<file path="config.mk">
export PLATFORM = asap7
export DESIGN_NAME = multi_channel_integrity_sb
export DESIGN_NICKNAME = d
export VERILOG_FILES = /design/src/rtl/multi_channel_integrity_sb.sv
export SDC_FILE = /design/constraint.sdc
export NUM_CORES = 1
export LEC_CHECK = 0
export BUFFER_PORTS_ARGS = -buffer_cell BUFx3_ASAP7_75t_R
export CORE_MARGIN = 1.2
export CORE_UTILIZATION = 45
export CORNER = TC
export DETAILED_ROUTE_END_ITERATION = 16
export GPL_ROUTABILITY_DRIVEN = 0
export PLACE_DENSITY = 0.65
export SETUP_SLACK_MARGIN = 20.0
export SYNTH_ARGS = -nofsm -noshare
export SYNTH_HDL_FRONTEND = slang
export SYNTH_SLANG_ARGS = --single-unit
</file>
<file path="constraint.sdc">
# times in ps, capacitances in fF
create_clock -name clk_i -period 480 [get_ports clk_i]
set_input_delay 96 -clock clk_i [delete_from_list [all_inputs] [get_ports clk_i]]
set_output_delay 96 -clock clk_i [all_outputs]
set_load 3 [all_outputs]
</file>
<file path="src/rtl/multi_channel_integrity_sb.sv">
// Multi-channel data-integrity scoreboard: NUM_CH first-word-fall-through
// FIFOs behind one shared push port and one shared pop port, with a single
// magic-packet tracker that follows one tagged packet to its exit and checks it.
// Optional feature macro: SB_RECAPTURE_EN (re-arm after DONE, capture_count_o).
module multi_channel_integrity_sb #(
    parameter int unsigned NUM_CH = 2,
    parameter int unsigned DEPTH  = 8,
    parameter int unsigned WIDTH  = 8,
    parameter int unsigned CHWID  = $clog2(NUM_CH),
    parameter int unsigned CNTWID = $clog2(DEPTH + 1)
) (
    input  logic              clk_i,
    input  logic              rst_i,
    input  logic              push_i,
    input  logic [CHWID-1:0]  push_ch_i,
    input  logic [WIDTH-1:0]  data_in_i,
    input  logic              pop_i,
    input  logic [CHWID-1:0]  pop_ch_i,
    input  logic              start_i,
    output logic [NUM_CH-1:0] full_o,
    output logic [NUM_CH-1:0] empty_o,
    output logic [WIDTH-1:0]  data_out_o,
    output logic              data_out_vld_o,
    output logic              prop_signal_o,
    output logic              err_sticky_o,
    output logic [1:0]        trk_state_o,
    output logic [CHWID-1:0]  trk_ch_o,
    output logic [CNTWID-1:0] trk_cnt_o
`ifdef SB_RECAPTURE_EN
    ,
    output logic [15:0]       capture_count_o
`endif
);

    localparam int unsigned PTRW = (DEPTH > 1) ? $clog2(DEPTH) : 1;

    typedef enum logic [1:0] {
        ST_IDLE  = 2'd0,
        ST_TRACK = 2'd1,
        ST_DONE  = 2'd2
    } trk_state_e;

    logic [NUM_CH-1:0][DEPTH-1:0][WIDTH-1:0] mem_q;
    logic [NUM_CH-1:0][PTRW-1:0]             wr_ptr_q;
    logic [NUM_CH-1:0][PTRW-1:0]             rd_ptr_q;
    logic [NUM_CH-1:0][CNTWID-1:0]           occ_q;

    trk_state_e        state_q, state_d;
    logic [WIDTH-1:0]  magic_q;
    logic [CHWID-1:0]  trk_ch_q;
    logic [CNTWID-1:0] trk_cnt_q;
    logic              err_q;
`ifdef SB_RECAPTURE_EN
    logic [15:0]       cap_cnt_q;
`endif

    logic [NUM_CH-1:0] push_en_c;
    logic [NUM_CH-1:0] pop_en_c;
    logic              push_acc_c;
    logic              pop_acc_c;
    logic              same_ch_c;
    logic [CNTWID-1:0] push_occ_c;
    logic [WIDTH-1:0]  data_out_c;
    logic              capture_c;
    logic              trk_pop_c;
    logic              trk_exit_c;

    // Wrap a FIFO pointer modulo DEPTH (DEPTH need not be a power of two).
    function automatic logic [PTRW-1:0] ptr_inc(input logic [PTRW-1:0] p);
        return (p == PTRW'(DEPTH - 1)) ? '0 : p + PTRW'(1);
    endfunction

    // Per-channel full/empty flags from pre-edge occupancy.
    always_comb begin
        full_o  = '0;
        empty_o = '0;
        for (int unsigned c = 0; c < NUM_CH; c++) begin
            full_o[c]  = (occ_q[c] == CNTWID'(DEPTH));
            empty_o[c] = (occ_q[c] == '0);
        end
    end

    // Request decode; channel indices >= NUM_CH match nothing and are rejected.
    always_comb begin
        push_en_c  = '0;
        pop_en_c   = '0;
        push_occ_c = '0;
        data_out_c = '0;
        for (int unsigned c = 0; c < NUM_CH; c++) begin
            if (push_ch_i == CHWID'(c)) begin
                push_en_c[c] = push_i & ~full_o[c];
                push_occ_c   = occ_q[c];
            end
            if (pop_ch_i == CHWID'(c)) begin
                pop_en_c[c] = pop_i & ~empty_o[c];
                data_out_c  = mem_q[c][rd_ptr_q[c]];
            end
        end
        push_acc_c = |push_en_c;
        pop_acc_c  = |pop_en_c;
        same_ch_c  = (push_ch_i == pop_ch_i);
    end

    // FIFO pointers and occupancy.
    always_ff @(posedge clk_i) begin
        if (rst_i) begin
            wr_ptr_q <= '0;
            rd_ptr_q <= '0;
            occ_q    <= '0;
        end else begin
            for (int unsigned c = 0; c < NUM_CH; c++) begin
                if (push_en_c[c]) wr_ptr_q[c] <= ptr_inc(wr_ptr_q[c]);
                if (pop_en_c[c])  rd_ptr_q[c] <= ptr_inc(rd_ptr_q[c]);
                occ_q[c] <= occ_q[c] + CNTWID'(push_en_c[c]) - CNTWID'(pop_en_c[c]);
            end
        end
    end

    // FIFO storage; contents are don't-care until written.
    always_ff @(posedge clk_i) begin
        for (int unsigned c = 0; c < NUM_CH; c++) begin
            if (push_en_c[c]) mem_q[c][wr_ptr_q[c]] <= data_in_i;
        end
    end

    // Tracker state register.
    always_ff @(posedge clk_i) begin
        if (rst_i) state_q <= ST_IDLE;
        else       state_q <= state_d;
    end

    // Tracker next-state logic.
    always_comb begin
        state_d = state_q;
        case (state_q)
            ST_IDLE:  if (capture_c)  state_d = ST_TRACK;
            ST_TRACK: if (trk_exit_c) state_d = ST_DONE;
`ifdef SB_RECAPTURE_EN
            ST_DONE:  state_d = ST_IDLE;
`else
            ST_DONE:  state_d = ST_DONE;
`endif
            default:  state_d = ST_IDLE;
        endcase
    end

    // Tracker outputs and strobes: capture, tracked-channel pop, exit check.
    always_comb begin
        capture_c      = (state_q == ST_IDLE) & start_i & push_acc_c;
        trk_pop_c      = (state_q == ST_TRACK) & pop_acc_c & (pop_ch_i == trk_ch_q);
        trk_exit_c     = trk_pop_c & (trk_cnt_q == CNTWID'(1));
        data_out_vld_o = trk_exit_c;
        prop_signal_o  = ~trk_exit_c | (data_out_c == magic_q);
    end

    // Tracker datapath: captured packet, position counter, sticky error.
    always_ff @(posedge clk_i) begin
        if (rst_i) begin
            magic_q   <= '0;
            trk_ch_q  <= '0;
            trk_cnt_q <= '0;
            err_q     <= 1'b0;
`ifdef SB_RECAPTURE_EN
            cap_cnt_q <= '0;
`endif
        end else begin
            if (!prop_signal_o) err_q <= 1'b1;
            if (capture_c) begin
                magic_q   <= data_in_i;
                trk_ch_q  <= push_ch_i;
                trk_cnt_q <= push_occ_c + CNTWID'(1) - CNTWID'(pop_acc_c & same_ch_c);
`ifdef SB_RECAPTURE_EN
                if (cap_cnt_q != 16'hFFFF) cap_cnt_q <= cap_cnt_q + 16'd1;
`endif
            end else if (trk_pop_c) begin
                trk_cnt_q <= trk_cnt_q - CNTWID'(1);
            end
        end
    end

    assign data_out_o   = data_out_c;
    assign err_sticky_o = err_q;
    assign trk_state_o  = state_q;
    assign trk_ch_o     = trk_ch_q;
    assign trk_cnt_o    = trk_cnt_q;
`ifdef SB_RECAPTURE_EN
    assign capture_count_o = cap_cnt_q;
`endif

endmodule

</file>
==> results of run 1 <==
==> worst max-delay path by stage <==
stage,slack [ps],endpoint
2_1_floorplan,40,prop_signal_o
3_3_place_gp,8,prop_signal_o
3_5_place_dp,4,prop_signal_o
4_1_cts,-86,prop_signal_o
5_1_grt,-99,prop_signal_o
6_report,-83,prop_signal_o
==> Yosys cell counts, drive strengths merged <==
| master | instances |
|---|---|
| DFFHQN | 164 |
| AO21 | 129 |
| NAND2 | 104 |
| NOR2 | 82 |
| AND2 | 71 |
| BUF | 69 |
| OA21 | 67 |
| INV | 62 |
| OA211 | 34 |
| AND3 | 30 |
| OR3 | 23 |
| AO22 | 18 |
| XNOR2 | 16 |
| OR2 | 15 |
| AOI21 | 7 |
| OR4 | 7 |
| OAI21 | 6 |
| AND4 | 5 |
| NOR3 | 5 |
| AO32 | 4 |
| AOI22 | 4 |
| AO33 | 3 |
| XOR2 | 3 |
| FA | 2 |
| OR5 | 2 |
| AND5 | 1 |
| AO221 | 1 |
| NAND3 | 1 |
==> flip-flops by register name, indices dropped and copies added (netlist names) <==
signal        count
magic_q           8
wr_ptr_q          6
err_sticky_o      1
mem_q           128
occ_q             8
rd_ptr_q          6
trk_cnt_o         4
trk_ch_o          1
trk_state_o       2
==> area by class of cell <==
cell class / count / area share
multi-input cells: 640 / 0.480
flip-flops and latches: 164 / 0.369
inverters: 62 / 0.0215
clock buffers: 24 / 0.0414
well taps: 118 / 0.0265
repair inverters: 1 / 0.000675
repair buffers: 69 / 0.0522
clock inverters: 8 / 0.00821
==> worst reg2reg max path, stage by stage (launching register included) <==
cell and delay [ps]:
DFFHQNx1 77, NAND3x1 31, OR2x2 28, AND3x1 58, AND2x2 42, AND3x1 81, NOR2x1 35, AO21x1 26
==> kinds of logic after synthesis <==
| kind of cell | synth area share |
|---|---|
| adder cells (fa/ha/maj) | 0.00345 |
| flip-flops | 0.404 |
| AO/OA/AOI/OAI | 0.233 |
| AND/OR/NAND/NOR | 0.261 |
| XOR/XNOR | 0.0257 |
| buffers and inverters | 0.0727 |
==> timing repair <==
item                                   4_1_cts  5_1_grt
gates resized for setup                     21        3
pin swaps                                    8        1
gates cloned                                 3        0
setup endpoints to repair                    4        6
endpoints found under the hold margin        0        0
setup buffers                                8        3
==> through the flow <==
stage / hold WS [ps] / worst slack (ps) / utilization / instance area, sq um / setup TNS [ps]
floorplan: 63.0 / 39.9 / - / 118 / 0
global placement: 64.4 / 8.07 / 0.472 / 121 / 0
detailed placement: 64.3 / 3.89 / 0.472 / 121 / 0
CTS: 21.2 / -86.2 / 0.503 / 129 / -86.2
global route: 20.1 / -99.4 / 0.504 / 130 / -109
finish: 23.1 / -83.4 / 0.504 / 130 / -83.4
==> report_power, final <==
| part | internal, W | leakage (nW) | switching [W] |
|---|---|---|---|
| clock | 0.000246 | 9.24 | 0.000170 |
| sequential | 0.000500 | 36.3 | 0.0000451 |
| combinational | 0.000208 | 79.8 | 0.000153 |
| total | 0.000955 | 125 | 0.000368 |
==> cell usage in the layout (no fill, tap or decap), types with 10 or more instances in the layout <==
master,instances
DFFHQNx1,161
AO21x1,129
NAND2x1,104
NOR2x1,80
AND2x2,71
OA21x2,67
INVx1,61
BUFx3,56
OA211x2,34
AND3x1,30
OR3x1,23
BUFx10,19
XNOR2x2,16
OR2x2,15
BUFx6f,12
AO22x2,10
==> routing by layer <==
layer | wire length, microns | part of all wire | track usage | vias to the layer above
M1 | - | - | - | 3161
M2 | 1010 | 0.44 | 0.204 | 4291
M3 | 1100 | 0.48 | 0.161 | 309
M4 | 167 | 0.072 | 0.0188 | 36
M5 | 33 | 0.014 | 0.0157 | 0
M6 | 0 | 0 | 0 | 0
M7 | 0 | 0 | 0 | -
==> flow_metrics.tcl, run 1 <==
set metrics [dict create \
    drcViolationCount 0 \
    peakVddDrop_uv 3920 \
    maxSlewViolCount 0 \
    num_rows 59 \
    setup_ws_ps -83.4 \
    drt-total-wl_mm 2.31 \
    rsz0062_at_grt "yes" \
    min_path_cells 2 \
    power.total_w 0.00132 \
    regToRegEndpoint "mem_q[76]" \
    post-route-period-util 1.17 \
    syn2layout_area_growth_pct 9.43 \
    worst_setup_path_start_kind "flop" \
    ioPinCount 37 \
    synth_area_leader_cell "DFFHQNx1" \
    first_global_vias 7056 \
    wl_per_cell_microns 2.12 \
    outcome "finished with violations" \
    powerDensity_mw_per_mm2 10200 \
    nets 972 \
    holdBufCountCts 0 \
    drt_iter0_markers 150 \
    netlist_instances 935 \
    ff2ff_setup_slack_ps 95 \
    crit_buf_inv 3 \
    hold_class "in -> reg" \
    clkSinkCount 164 \
    grt_max_degree 31 \
    fin_cells 1086 \
    cpMaxStageDelayCell "DFFHQNx2" \
    antenna_left 0 \
    dieArea_sq_um 347 \
    tightest_slew_ps 161 \
    die_w_microns 18.6 \
    portBuffers 36 \
    core_area_sq_um 257 \
    vias 7797 \
    cts-buffers-inserted 17 \
    register_area_sq_um 47.9 \
    cp_data_arrival_time_ps 467 \
    multi_input_area_sq_um 62.3 \
    timing.final.crit_period_ps 563 \
    max-cap-violations 0 \
    slew_headroom 0.498 \
    yosysSeqAreaShare 0.404 \
    syn_nets 952 \
    grt_first_pass_wirelength_mm 3.66 \
    grt_usage 0.0819 \
    avgSynthCellArea_sq_um 0.127 \
    clockBufferDepth 2 \
    required_ps 384 \
    fin_skew_ps 5.97 \
    min_to "trk_state_o[0]" \
    power.leakage_nw 125 \
    tritoncts "done" \
    dp_hpwl_mm 1.58 \
    overflow 0 \
    critPathTopFamily "simple AND/OR/NAND/NOR gates" \
    hold_viol 0 \
    max_stage_delay_ps 63 \
    endpoint_kind "primary output" \
    die_h_microns 18.6 \
    drive_above_1_share 0.338 \
    routed_via_density 7.18 \
    min_from "rst_i" \
    path_depth 11 \
    synth_seq_cells 164 \
    synth_top_area_frac 0.404 \
    clock_latency_ps 87 \
    synth_area_leaders "DFFHQNx1, AO21x1, NAND2x1, NOR2x1, OA21x2" \
    setup_viol 1 \
    synth_area_sq_um 118 \
    worst-r2r-cell-count 7 \
    start_util 0.461 \
    dp_cells 1040 \
    antenna_cells 0 \
    r2r-start "occ_q[4]" \
    yosysWarnings 1 \
    path_class "reg -> out" \
    root_buffer "BUFx4" \
    crit_path_start "rd_ptr_q[0]" \
    violations "negative setup slack" \
    ys_types 34 \
    clock.fmax_mhz 1780 \
    cp_cell_sequence "BUFx6f > BUFx6f > AND2x2 > AO21x1 > AO22x2 > AO32x1 > OR5x1 > OR4x1 > OR5x1 > NAND2x1 > BUFx3" \
    nFillCells 1290 \
    firstDrtPassIters 4 \
    clk_pin_slew_worst_paths_ps 17 \
    cp_max_fo 6 \
    htree_levels 4 \
]
Note: power is estimated with default switching activity, not from simulation.
==> run 2, diff against run 1 <==
CTS_BUF_LIST = BUFx4_ASAP7_75t_R BUFx8_ASAP7_75t_R   (was default)
==> run 2 against run 1 <==
Against the previous run: the run still ends with negative setup slack unresolved; first-iteration DRC count shrank 2.0%; critical path depth unchanged; largest power group unchanged; sequential cell count did not move; via count grew 0.42%; highest routed layer unchanged.
==> flow_metrics.tcl, run 2 (synthesized netlist as in run 1, its figures left out) <==
set metrics [dict create \
    clockBufferDepth 2 \
    r2r-start "occ_q[4]" \
    portBuffers 36 \
    final_util 0.497 \
    rsz0062_at_grt "yes" \
    grt_usage 0.0819 \
    syn2layout_area_growth_pct 7.94 \
    power.total_w 0.00120 \
    antenna_left 0 \
    ff2ff_setup_slack_ps 95 \
    dp_hpwl_mm 1.58 \
    cp_max_fo 5 \
    m2_length_mm 1.02 \
    fin_tns_setup_ps -78.7 \
    nets 974 \
    root_buffer "BUFx4" \
    cp_data_arrival_time_ps 463 \
    holdBufCountCts 0 \
    regToRegEndpoint "mem_q[104]" \
    ioPinCount 37 \
    post-route-period-util 1.16 \
    cts-buffers-inserted 17 \
    first_global_vias 7072 \
    grt_max_degree 31 \
    largest_reg_flops 128 \
    peakVddDrop_uv 3770 \
    power.leakage_nw 122 \
    wl_m4_microns 150 \
    setup_viol 1 \
    fin_skew_ps 6.56 \
    max_stage_delay_ps 64 \
    cp_cell_sequence "BUFx6f > BUFx6f > AND2x2 > AO21x1 > AO22x2 > AO32x1 > OR4x1 > OR4x1 > OR5x1 > NAND2x1 > BUFx3" \
    critPathTopFamily "simple AND/OR/NAND/NOR gates" \
    final_cell_mix "DFFHQNx1, AO21x1, NAND2x1, NOR2x1, AND2x2" \
    maxSlewViolCount 0 \
    drcViolationCount 0 \
    hold_viol 0 \
    die_w_microns 18.6 \
    worst_setup_path_start_kind "flop" \
    routed_via_density 7.20 \
    path_class "reg -> out" \
    clkSinkCount 164 \
    grt_first_pass_wirelength_mm 3.66 \
    hold_class "in -> reg" \
    required_ps 384 \
    wl_per_cell_microns 2.12 \
    htree_levels 4 \
    layout_commonest_cell "DFFHQNx1" \
    powerDensity_mw_per_mm2 9410 \
    dieArea_sq_um 347 \
    crit_buf_inv 3 \
    tightest_slew_ps 158 \
    setup_ws_ps -78.7 \
    whs_ps 28.6 \
    max-cap-violations 0 \
    drt_iter0_markers 147 \
    drive_above_1_share 0.338 \
    overflow 0 \
    clk_pin_slew_worst_paths_ps 20 \
    clock.fmax_mhz 1790 \
    endpoint_kind "primary output" \
    vias 7830 \
    antenna_cells 0 \
    firstDrtPassIters 4 \
    timing.final.crit_period_ps 559 \
    tritoncts "done" \
    min_from "rst_i" \
    min_to "trk_state_o[0]" \
    violations "negative setup slack" \
    start_util 0.461 \
    highest_layer "M5" \
    drt-total-wl_mm 2.31 \
    cpMaxStageDelayCell "DFFHQNx2" \
    worst-r2r-cell-count 7 \
    core_area_sq_um 257 \
    die_h_microns 18.6 \
    dp_slack_ps 3.89 \
    slew_headroom 0.506 \
    wl_m3_mm 1.10 \
    clock_latency_ps 82 \
    outcome "finished with violations" \
    min_path_cells 2 \
    num_rows 59 \
]
[run 2: cell count changes in the layout (fill, tap and decap cells not counted), sizes merged]
| cell | change |
|---|---|
| INV | +6 |
| BUF | -4 |
[run 2: timing repair]
action                     in CTS  in global routing
pin swaps                       6                  1
setup buffers                   7                  6
setup endpoints to repair       3                  4
cloned                          3                  0
gates resized for setup        19                  4
[run 2: how the worst max path moves through the flow]
| stage | from | endpoint | cells after the start |
|---|---|---|---|
| final | rd_ptr_q[0] | prop_signal_o | 11 |
| after global routing | rd_ptr_q[0] | prop_signal_o | 11 |
| after CTS | rd_ptr_q[0] | prop_signal_o | 11 |
| after detailed placement | rd_ptr_q[0] | prop_signal_o | 10 |
| after global placement | rd_ptr_q[0] | prop_signal_o | 10 |
| after floorplan | rd_ptr_q[5] | prop_signal_o | 8 |
[run 2: final cells by class]
type / instances / area [sq um]
clock inverter: 14 / 1.50
inverter: 62 / 2.78
clock buffer: 18 / 3.00
sequential: 164 / 47.8
timing repair inverter: 1 / 0.0875
timing repair buffer: 71 / 6.94
tap: 118 / 3.44
multi-input combinational: 640 / 62.3
fill: 1300 / 129
[run 2: worst register-to-register path: cells and delay by family, from the launching register on]
kind | cells | stage delay (ps)
AND/OR/NAND/NOR | 6 | 274
flip-flops | 1 | 78
AO/OA/AOI/OAI | 1 | 27
[run 2: where the power goes]
| part | switching [W] | leakage, nW | internal (W) |
|---|---|---|---|
| Clock | 0.000163 | 5.59 | 0.000135 |
| Combinational | 0.000153 | 80.3 | 0.000208 |
| Sequential | 0.0000451 | 36.2 | 0.000499 |
[run 2: routing by layer]
metal	track usage	vias to the layer above
M1	-	3165
M2	0.203	4314
M3	0.161	314
M4	0.0178	37
M5	0.0171	0
M6	0	0
M7	0	-
[run 2: through the flow]
step                area, sq um  instances
floorplan                   118        935
global placement            121       1040
detailed placement          121       1040
CTS                         127       1082
global route                128       1088
finish                      128       1088
==> run 3, diff against run 2 <==
CORE_UTILIZATION = 50   (was 45)
PLACE_DENSITY = 0.71   (was 0.65)
==> run 3 against run 2 <==
Against the previous run: the flow still finishes with violations (negative setup slack); core utilization increased by 5.0 points; fmax up 0.28%; hold slack improved by 1.1 ps; global-route usage increased by 0.50 points; combinational power down 2%; sequential cell count did not move; via count up 0.97%; cell count is 1.3% lower; non-clock buffer count down 6.
==> flow_metrics.tcl, run 3 (synthesized netlist as in run 1, its figures left out) <==
set metrics [dict create \
    die_w_microns 17.8 \
    drive_above_1_share 0.327 \
    largest_reg_flops 128 \
    wl_per_cell_microns 2.10 \
    required_ps 384 \
    max-cap-violations 0 \
    htree_levels 4 \
    hold_class "in -> reg" \
    drt_iter0_markers 204 \
    hold_viol 0 \
    dp_hpwl_mm 1.57 \
    min_path_cells 2 \
    p_int_w 0.000849 \
    final_cell_area_sq_um 127 \
    final_cell_mix "DFFHQNx1, AO21x1, NAND2x1, NOR2x1, AND2x2" \
    first_global_vias 7089 \
    drt-total-wl_mm 2.26 \
    grt_max_degree 35 \
    final_util 0.547 \
    antenna_left 0 \
    maxSlewViolCount 0 \
    endpoint_kind "primary output" \
    portBuffers 36 \
    nFillCells 1222 \
    grt_usage 0.0869 \
    wl_m3_mm 1.06 \
    clockPowerShare 0.249 \
    worst-r2r-cell-count 7 \
    num_rows 56 \
    worst_setup_path_start_kind "flop" \
    cts-buffers-inserted 17 \
    syn2layout_area_growth_pct 7.06 \
    dp_slack_ps 2.94 \
    m2_length_microns 991 \
    root_buffer "BUFx4" \
    nets 967 \
    clk_pin_slew_worst_paths_ps 18 \
    start_util 0.511 \
    powerDensity_mw_per_mm2 9450 \
    tightest_slew_ps 230 \
    overflow 0 \
    routed_via_density 7.36 \
    grt_first_pass_wirelength_mm 3.61 \
    power.switching_w 0.000350 \
    switching_share 0.292 \
    violations "negative setup slack" \
    p_seq_frac 0.455 \
    place_area_sq_um 121 \
    firstDrtPassIters 6 \
    path_class "reg -> out" \
    setup_viol 1 \
    dieArea_sq_um 317 \
    clockBufferDepth 2 \
    cp_data_arrival_time_ps 461 \
    layout_commonest_cell "DFFHQNx1" \
    rsz0062_at_grt "yes" \
    drcViolationCount 0 \
    power.leakage_nw 120 \
    timing.final.crit_period_ps 557 \
    setup_ws_ps -77.1 \
    peakVddDrop_uv 3370 \
    fin_skew_ps 4.86 \
    die_h_microns 17.8 \
    clkSinkCount 164 \
    tritoncts "done" \
    wl_m4_microns 158 \
    holdBufCountCts 0 \
    slew_headroom 0.282 \
    antenna_cells 0 \
    clock_latency_ps 79 \
    cp_max_fo 6 \
    comb_power_share 0.296 \
    vias 7906 \
    outcome "finished with violations" \
    whs_ps 29.6 \
    ioPinCount 37 \
    core_area_sq_um 232 \
    clock.fmax_mhz 1800 \
    post-route-period-util 1.16 \
]
[run 3: what timing repair did]
action	CTS	global route
pin swaps	3	4
hold endpoints to repair	0	0
endpoints found under the setup margin	3	3
setup buffers	3	3
gates resized for setup	14	4
gates cloned	1	0
[run 3: routing by layer]
layer,share of wire,GRT usage
M4,0.070,0.0207
M3,0.47,0.168
M5,0.021,0.0208
M6,0,0
M7,0,0
M2,0.44,0.214
[run 3: final timing paths]
path	slack [ps]	start	end
hold / removal	30	rst_i	trk_state_o[0]
setup reg to reg	96	occ_q[4]	mem_q[104]
hold reg to reg	64	mem_q[112]	mem_q[112]
setup / recovery	-77	rd_ptr_q[0]	prop_signal_o
[run 3: power groups by stage]
stage / Sequential (W) / Clock [W] / Combinational, W
finish: 0.000545 / 0.000299 / 0.000355
global route: 0.000548 / 0.000314 / 0.000371
CTS: 0.000545 / 0.000301 / 0.000352
detailed placement: 0.000559 / 0 / 0.000345
global placement: 0.000560 / 0 / 0.000344
floorplan: 0.000552 / 0 / 0.000307
[run 3: area by class of cell]
class / count / area (sq um) / area share
Clock inverter: 11 / 1.15 / 0.00908
Clock buffer: 20 / 3.35 / 0.0264
Timing Repair Buffer: 65 / 6.36 / 0.0501
Inverter: 62 / 2.76 / 0.0217
Multi-Input combinational cell: 640 / 62.1 / 0.490
Tap cell: 112 / 3.27 / 0.0257
Sequential cell: 164 / 47.8 / 0.377
[run 3: worst max-delay path, stage by stage (launching register included)]
cell and delay, ps:
DFFHQNx2 79, BUFx6f 29, AND2x2 19, AO21x1 22
AO22x2 28, OA211x2 32, OR5x1 48, OR4x1 34
OR5x1 47, NAND2x1 18, BUFx3 22
[run 3: through the flow]
| stage | cells | TNS [ps] | total power (W) |
|---|---|---|---|
| finish | 1074 | -77.1 | 0.00120 |
| global route | 1074 | -100 | 0.00123 |
| CTS | 1071 | -77.5 | 0.00120 |
| detailed placement | 1036 | 0 | 0.000905 |
| global placement | 1036 | 0 | 0.000904 |
| floorplan | 935 | 0 | 0.000859 |
